## config.mk

```make
export PLATFORM = asap7
export DESIGN_NAME = scroll_ctrl
export DESIGN_NICKNAME = d
export VERILOG_FILES = /design/src/rtl/scroll_ctrl_pkg.sv /design/src/rtl/key_debounce.sv /design/src/rtl/scroll_ctrl.sv
export SDC_FILE = /design/constraint.sdc
export NUM_CORES = 1
export LEC_CHECK = 0
export BUFFER_PORTS_ARGS = -buffer_cell BUFx2_ASAP7_75t_R
export CORE_ASPECT_RATIO = 0.6
export CORE_MARGIN = 0.5
export CORE_UTILIZATION = 52
export CORNER = TC
export DETAILED_ROUTE_END_ITERATION = 8
export PLACE_DENSITY = 0.71
export SLEW_MARGIN = 20
export SYNTH_ARGS = -nofsm -noshare
export SYNTH_HDL_FRONTEND = slang
export SYNTH_SLANG_ARGS = --single-unit
```

## constraint.sdc

```tcl
# times in ps, capacitances in fF
create_clock -name clk -period 520 [get_ports clk]
set_input_delay 26 -clock clk [delete_from_list [all_inputs] [get_ports clk]]
set_output_delay 26 -clock clk [all_outputs]
set_load 1 [all_outputs]
```

## src/rtl/scroll_ctrl_pkg.sv

```systemverilog
// Shared definitions for the scroll position path and the display stage that consumes it.
// The display stage uses POS_W and the direction encodings too.
package scroll_ctrl_pkg;

  localparam int POS_W = 3;

  typedef enum logic {
    DIR_UP   = 1'b0,
    DIR_DOWN = 1'b1
  } dir_t;

  // One step of the scroll position; arithmetic wraps naturally at POS_W bits.
  function automatic logic [POS_W-1:0] pos_step(input logic [POS_W-1:0] p, input dir_t d);
    return (d == DIR_DOWN) ? p - POS_W'(1) : p + POS_W'(1);
  endfunction

endpackage

```

## src/rtl/key_debounce.sv

```systemverilog
// Two-flop synchronizer, debouncer and press detector for one active-low board pushbutton.
// level is the debounced pressed state; press pulses one cycle on each accepted press.
module key_debounce #(
  parameter int DEB_CYCLES = 1000000
) (
  input  logic clk,
  input  logic rst_n,
  input  logic key_n,
  output logic level,
  output logic press
);

  localparam int CNT_W = (DEB_CYCLES > 1) ? $clog2(DEB_CYCLES) : 1;
  localparam logic [CNT_W-1:0] DEB_LAST = CNT_W'(DEB_CYCLES - 1);

  logic key_s1;
  logic key_s2;
  logic key_stable;
  logic [CNT_W-1:0] deb_cnt;

  // key_stable keeps the raw (active-low) polarity, so its reset value 1 means released.
  always_ff @(posedge clk or negedge rst_n) begin
    if (!rst_n) begin
      key_s1     <= 1'b1;
      key_s2     <= 1'b1;
      key_stable <= 1'b1;
      deb_cnt    <= '0;
      press      <= 1'b0;
    end else begin
      key_s1 <= key_n;
      key_s2 <= key_s1;
      press  <= 1'b0;
      if (key_s2 != key_stable) begin
        if (deb_cnt == DEB_LAST) begin
          key_stable <= key_s2;
          deb_cnt    <= '0;
          press      <= ~key_s2;
        end else begin
          deb_cnt <= deb_cnt + CNT_W'(1);
        end
      end else begin
        deb_cnt <= '0;
      end
    end
  end

  assign level = ~key_stable;

endmodule

```

## src/rtl/scroll_ctrl.sv

```systemverilog
// Scroll position for the eight-digit hex display: steps modulo 8 on a debounced key press
// or an auto-scroll tick, in the switch-selected direction, with a direct switch load.
module scroll_ctrl
  import scroll_ctrl_pkg::*;
#(
  parameter int TICK_DIV   = 50000000,
  parameter int DEB_CYCLES = 1000000
) (
  input  logic             clk,
  input  logic             rst_n,
  input  logic             key_step_n,
  input  logic             sw_auto,
  input  logic             sw_dir,
  input  logic             sw_load,
  input  logic [POS_W-1:0] load_val,
  output logic [POS_W-1:0] pos,
  output logic             step_pulse,
  output logic             key_level
);

  localparam int DIV_W = (TICK_DIV > 1) ? $clog2(TICK_DIV) : 1;
  localparam logic [DIV_W-1:0] DIV_LAST = DIV_W'(TICK_DIV - 1);

  logic [DIV_W-1:0] div_cnt;
  logic             tick;
  logic             press_evt;
  logic             step_req;

  key_debounce #(
    .DEB_CYCLES(DEB_CYCLES)
  ) u_key (
    .clk  (clk),
    .rst_n(rst_n),
    .key_n(key_step_n),
    .level(key_level),
    .press(press_evt)
  );

  assign tick     = sw_auto & (div_cnt == DIV_LAST);
  assign step_req = press_evt | tick;

  // A load restarts the prescaler so the next auto step is a full period after the load ends.
  always_ff @(posedge clk or negedge rst_n) begin
    if (!rst_n) begin
      div_cnt <= '0;
    end else if (sw_load || !sw_auto || (div_cnt == DIV_LAST)) begin
      div_cnt <= '0;
    end else begin
      div_cnt <= div_cnt + DIV_W'(1);
    end
  end

  always_ff @(posedge clk or negedge rst_n) begin
    if (!rst_n) begin
      pos        <= '0;
      step_pulse <= 1'b0;
    end else if (sw_load) begin
      pos        <= load_val;
      step_pulse <= 1'b0;
    end else if (step_req) begin
      pos        <= pos_step(pos, dir_t'(sw_dir));
      step_pulse <= 1'b1;
    end else begin
      step_pulse <= 1'b0;
    end
  end

endmodule
```

---- Yosys cells after proc, flatten, opt, wreduce, memory -nomap -nowiden ----
Cells that the tools add are included.
cells by class
  reductions and logical operators ........ 5
  equality and inequality tests ........... 3
  muxes and demuxes ....................... 10
  bitwise logic cells ..................... 4
  add/subtract/negate cells ............... 4
operators by type and width
  cell                                                                count
  20-bit 2-to-1 mux                                                   2
  26-bit by 1-bit adder with 26-bit output, second input constant     1
  26-bit equality test, second input constant                         1
  26-bit 2-to-1 mux                                                   1
  20-bit by 1-bit adder with 20-bit output, second input constant     1
  20-bit equality test, second input constant                         1
  3-bit 2-to-1 mux                                                    3
  1-bit 2-to-1 mux                                                    4
  3-bit by 1-bit adder with 3-bit output, second input constant       1
  3-bit by 1-bit subtractor with 3-bit output, second input constant  1
  1-bit logical OR                                                    2
  1-bit NOT                                                           2
  2-bit AND reduction                                                 1
  2-bit nonzero test                                                  1
  1-bit AND                                                           1
  1-bit zero test                                                     1
  1-bit inequality test                                               1
  1-bit OR                                                            1
storage, ports and cells
  input port bits ......................... 9
  logic and storage cells ................. 34
  output and inout port bits .............. 5
  bits in registers ....................... 54

---- Logic depth before layout (Yosys ltp) ----
  depth after elaboration ................. 5
  depth in mapped cells ................... 6
  gate-level depth less buffers ........... 5

---- Modules after synthesis ----
From an unflattened synthesis, not the netlist that was laid out.
unflattened totals
  cells, all modules ...................... 263
  area total of the unflattened synthesis .. 40.357 um^2
modules (own cells, without submodules)
  module        cells an instance  times used  area each (um^2)  seq. area each (um^2)
  scroll_ctrl   154                1           23.299            11.372
  key_debounce  109                1           17.059            9.098

---- Least setup slack after synthesis ----
OpenSTA, ideal clock, no wires.
  kind .................................... register -> register
  from .................................... register div_cnt[0]
  to ...................................... register div_cnt[18]
  buffers on the path ..................... 1
  required time ........................... 501.2 ps
  setup slack ............................. 182.7 ps
  arrival time ............................ 318.5 ps
  library setup time ...................... 18.8 ps
  stages on the path, launching flop included .. 7
  period minus slack after synthesis ...... 337.3 ps
  cell sequence ........................... DFFASRHQNx1 > OR5x1 > OR4x1 > BUFx3 > OR5x1 > XOR2x2 > AND2x2
on the way
  cells in the longest elaborated chain, start to end .. 3
  elaborated cells between the ends (all ways) .. 4
  those cells by class .................... add/sub: 1; eq/ne: 1; mux: 1; reduce/logical: 1
RTL lines
  item                                                                                              RTL line           text
  start, declared                                                                                   scroll_ctrl.sv:24  logic [DIV_W-1:0] div_cnt;
  start signal, assigned                                                                            scroll_ctrl.sv:49  div_cnt <= div_cnt + DIV_W'(1);
  parallel branches: the longest is 2 deep, another holds 26-bit by 1-bit adder with 26-bit output  n/a
  26-bit 2-to-1 mux *                                                                               scroll_ctrl.sv:46  end else if (sw_load || !sw_auto || (div_cnt == DIV_LAST)) begin
Every way passes the cells marked *.
A chain may end at the register's enable or synchronous reset.

---- Worst setup path after layout ----
  from .................................... register div_cnt[15]
  to ...................................... register div_cnt[14]
on the way
  cells in the longest elaborated chain, start to end .. 3
RTL lines
  item                  RTL line
  26-bit equality test  scroll_ctrl.sv:46
  1-bit logical OR      scroll_ctrl.sv:46
  26-bit 2-to-1 mux     scroll_ctrl.sv:46
No other way between the ends.

==> flow_summary.json <==
{
  "maxSlewViolCount": 0,
  "ys_types": 26,
  "maxSlewHeadroom_pct": 43.6,
  "postSynthCellCount": 262,
  "synth_area_leaders": "DFFASRHQNx1, AND3x1, NAND2x1",
  "gp_routability_congestion": 0.544,
  "final_cell_mix": "DFFASRHQNx1, TIEHIx1, AND3x1",
  "status": "complete, but fails checks",
  "synthToLayoutAreaGrowth_pct": 14.4,
  "core_area_um2": 72.8,
  "wl_per_cell_um": 1.80,
  "drt_iter0_drc": 89,
  "wl_um": 694,
  "synth_top_area_share_pct": 51.3,
  "hold-worst-slack_ps": -1.08,
  "period_needed_ps": 387,
  "synth.avg_cell_area_um2": 0.152,
  "grt_max_degree": 55,
  "setup_tns_ps": 0,
  "drc": 0,
  "fin_skew_ps": 3.55,
  "root_buffer": "BUFx4",
  "cp_data_required_time_ps": 574,
  "seqCellArea_um2": 20.5,
  "p_leak_nw": 29.0,
  "track_usage_pct": 9.40,
  "insertion_delay_ps": 59,
  "clkPwrFrac_pct": 42.6,
  "grt_pass1_vias": 2239,
  "worstMarginPinSlew_ps": 181,
  "max-cap-violations": 0,
  "peakVddDrop_mv": 2.44,
  "startpoint_type": "flip-flop",
  "crit_arrival_ps": 441,
  "post-dp-hpwl_um": 492,
  "final_nets": 346,
  "setup_viol": 0,
  "switchingPower_mw": 0.0522,
  "drt-vias-per-instance": 7.15,
  "multi_input_area_um2": 18.1,
  "rows": 24,
  "seq_area_frac_synth_pct": 51.3,
  "vias": 2760,
  "path_max_fanout": 25,
  "power_frac_seq_pct": 45.3,
  "comb_power_share_pct": 12.1,
  "fin_crit_sh_pct": 74.3,
  "layout-drive-gt1-share_pct": 20.7,
  "boundaryPins": 14,
  "rsz0062_at_grt": "false",
  "intPower_mw": 0.115,
  "netlist_area_um2": 39.9,
  "synth_seq_cells": 54,
  "clkSlewWorstSetupHoldPaths_ps": 28,
  "yosys_warnings": 1,
  "report.power.total_mw": 0.167,
  "die-width_um": 12.3,
  "h-tree-depth": 2,
  "cts_setup_buffers": 0,
  "firstDrtPassIters": 2,
  "start_util_pct": 54.8,
  "cts_max_path_buffers": 2,
  "min_path_type": "in -> async",
  "clock_sinks": 54,
  "cts_tree": "done",
  "max_freq_mhz": 2590,
  "cts-buffers-inserted": 5,
  "pwr_density_cell_nw_per_um2": 3660,
  "overflow": 0,
  "swShare_pct": 31.3,
  "die_h_um": 7.79,
  "port_buffers": 13,
  "violations": "hold timing",
  "antenna_cells": 0,
  "path_class": "reg -> reg",
  "drtAntennaViolNets": 0,
  "grt_pass1_wl_mm": 1.10,
  "cp-end-kind": "flip-flop",
  "hold_viol": 3,
  "fp.dieArea_um2": 95.9,
  "n_fill_cell": 387,
  "synth_top_area_cell": "DFFASRHQNx1"
}
==> logic make-up (layout without fill, tap and decap cells) <==
kind of cell	after synthesis	after routing	synth area share, %
flip-flops	54	54	51.3
AO/OA/AOI/OAI	19	19	5.59
other	1	54	0.110
AND/OR/NAND/NOR	152	152	35.2
buffers and inverters	25	48	3.36
XOR/XNOR	11	11	4.42
==> cell usage after synthesis, drive strengths merged <==
cell type  instances
BUF                7
AO21               1
NOR2               2
OR4               15
OA21               1
AND4               4
XNOR2              1
AND3              38
OA211              2
DFFASRHQN         54
AO221              2
OR5               12
OR3               18
AOI21              3
OR2               13
AO32               1
NOR3               1
AND5               2
OAI21              9
NAND2             35
XOR2              10
INV               18
AND2              12
TIEHI              1
==> area by class of cell <==
cell class / instances / share of cell area, %
Clock buffer: 8 / 2.11
Multi-Input combinational cell: 182 / 39.6
Tap cell: 48 / 3.07
Inverter: 18 / 1.72
Tie cell: 54 / 5.17
Timing Repair Buffer: 22 / 3.54
Sequential cell: 54 / 44.8
==> power by group through the flow <==
stage                     sequential, mW  clock (mW)  combinational (mW)
after global placement            0.0781           0              0.0189
final                             0.0757      0.0711              0.0202
after floorplan                   0.0778           0              0.0132
after global routing              0.0758      0.0763              0.0215
after detailed placement          0.0781           0              0.0190
after CTS                         0.0757      0.0727              0.0201
==> path summary, 6_finish.rpt <==
kind | to | cells past startpoint | startpoint | slack (ps)
worst max-delay path | div_cnt[14] | 5 | div_cnt[15] | 133
worst min-delay path | u_key.deb_cnt[13] | 2 | rst_n | -1
worst max register to register | div_cnt[14] | 5 | div_cnt[15] | 133
worst min register to register | u_key.key_s2 | 1 | u_key.key_s1 | 46
max in group asynchronous | u_key.key_s1 | 2 | rst_n | 426
min in group clk | pos[1] | 4 | load_val[1] | 3
==> metal layers <==
metal / track usage (%) / vias to the layer above / wire (um)
M1: - / 1019 / -
M2: 28.1 / 1546 / 335
M3: 13.8 / 182 / 278
M4: 2.60 / 13 / 70
M5: 2.40 / 0 / 10
M6: 0 / 0 / 0
M7: 0 / - / 0
==> critical path, stage by stage (launching register included) <==
cell and delay (ps):
DFFASRHQNx1 84, OR4x1 53, OR5x1 54, OR4x1 39
AND3x1 70, OA211x2 77
==> registers in the layout (all words and copies together) (netlist names) <==
| signal | flops |
|---|---|
| div_cnt | 26 |
| pos | 3 |
| step_pulse | 1 |
| u_key.deb_cnt | 20 |
| u_key.key_s1 | 1 |
| u_key.key_s2 | 1 |
| u_key.key_stable | 1 |
| u_key.press | 1 |
==> metrics by stage <==
stage | hold WS [ps] | instances | utilization (%) | instance area [um^2] | setup slack, ps
floorplan | -0.668 | 315 | - | 42.2 | 183
global placement | 31.6 | 370 | 60.6 | 44.1 | 148
detailed placement | 31.8 | 370 | 60.6 | 44.1 | 143
CTS | 2.57 | 386 | 62.7 | 45.7 | 135
global route | 1.80 | 386 | 62.7 | 45.7 | 123
finish | -1.08 | 386 | 62.7 | 45.7 | 133
==> what timing repair did <==
item	in CTS	in global routing
gates resized for setup	0	0
hold buffers	8	0
setup endpoints to repair	0	0
hold endpoints to repair	4	0
Note: power is estimated with default switching activity, not from simulation.
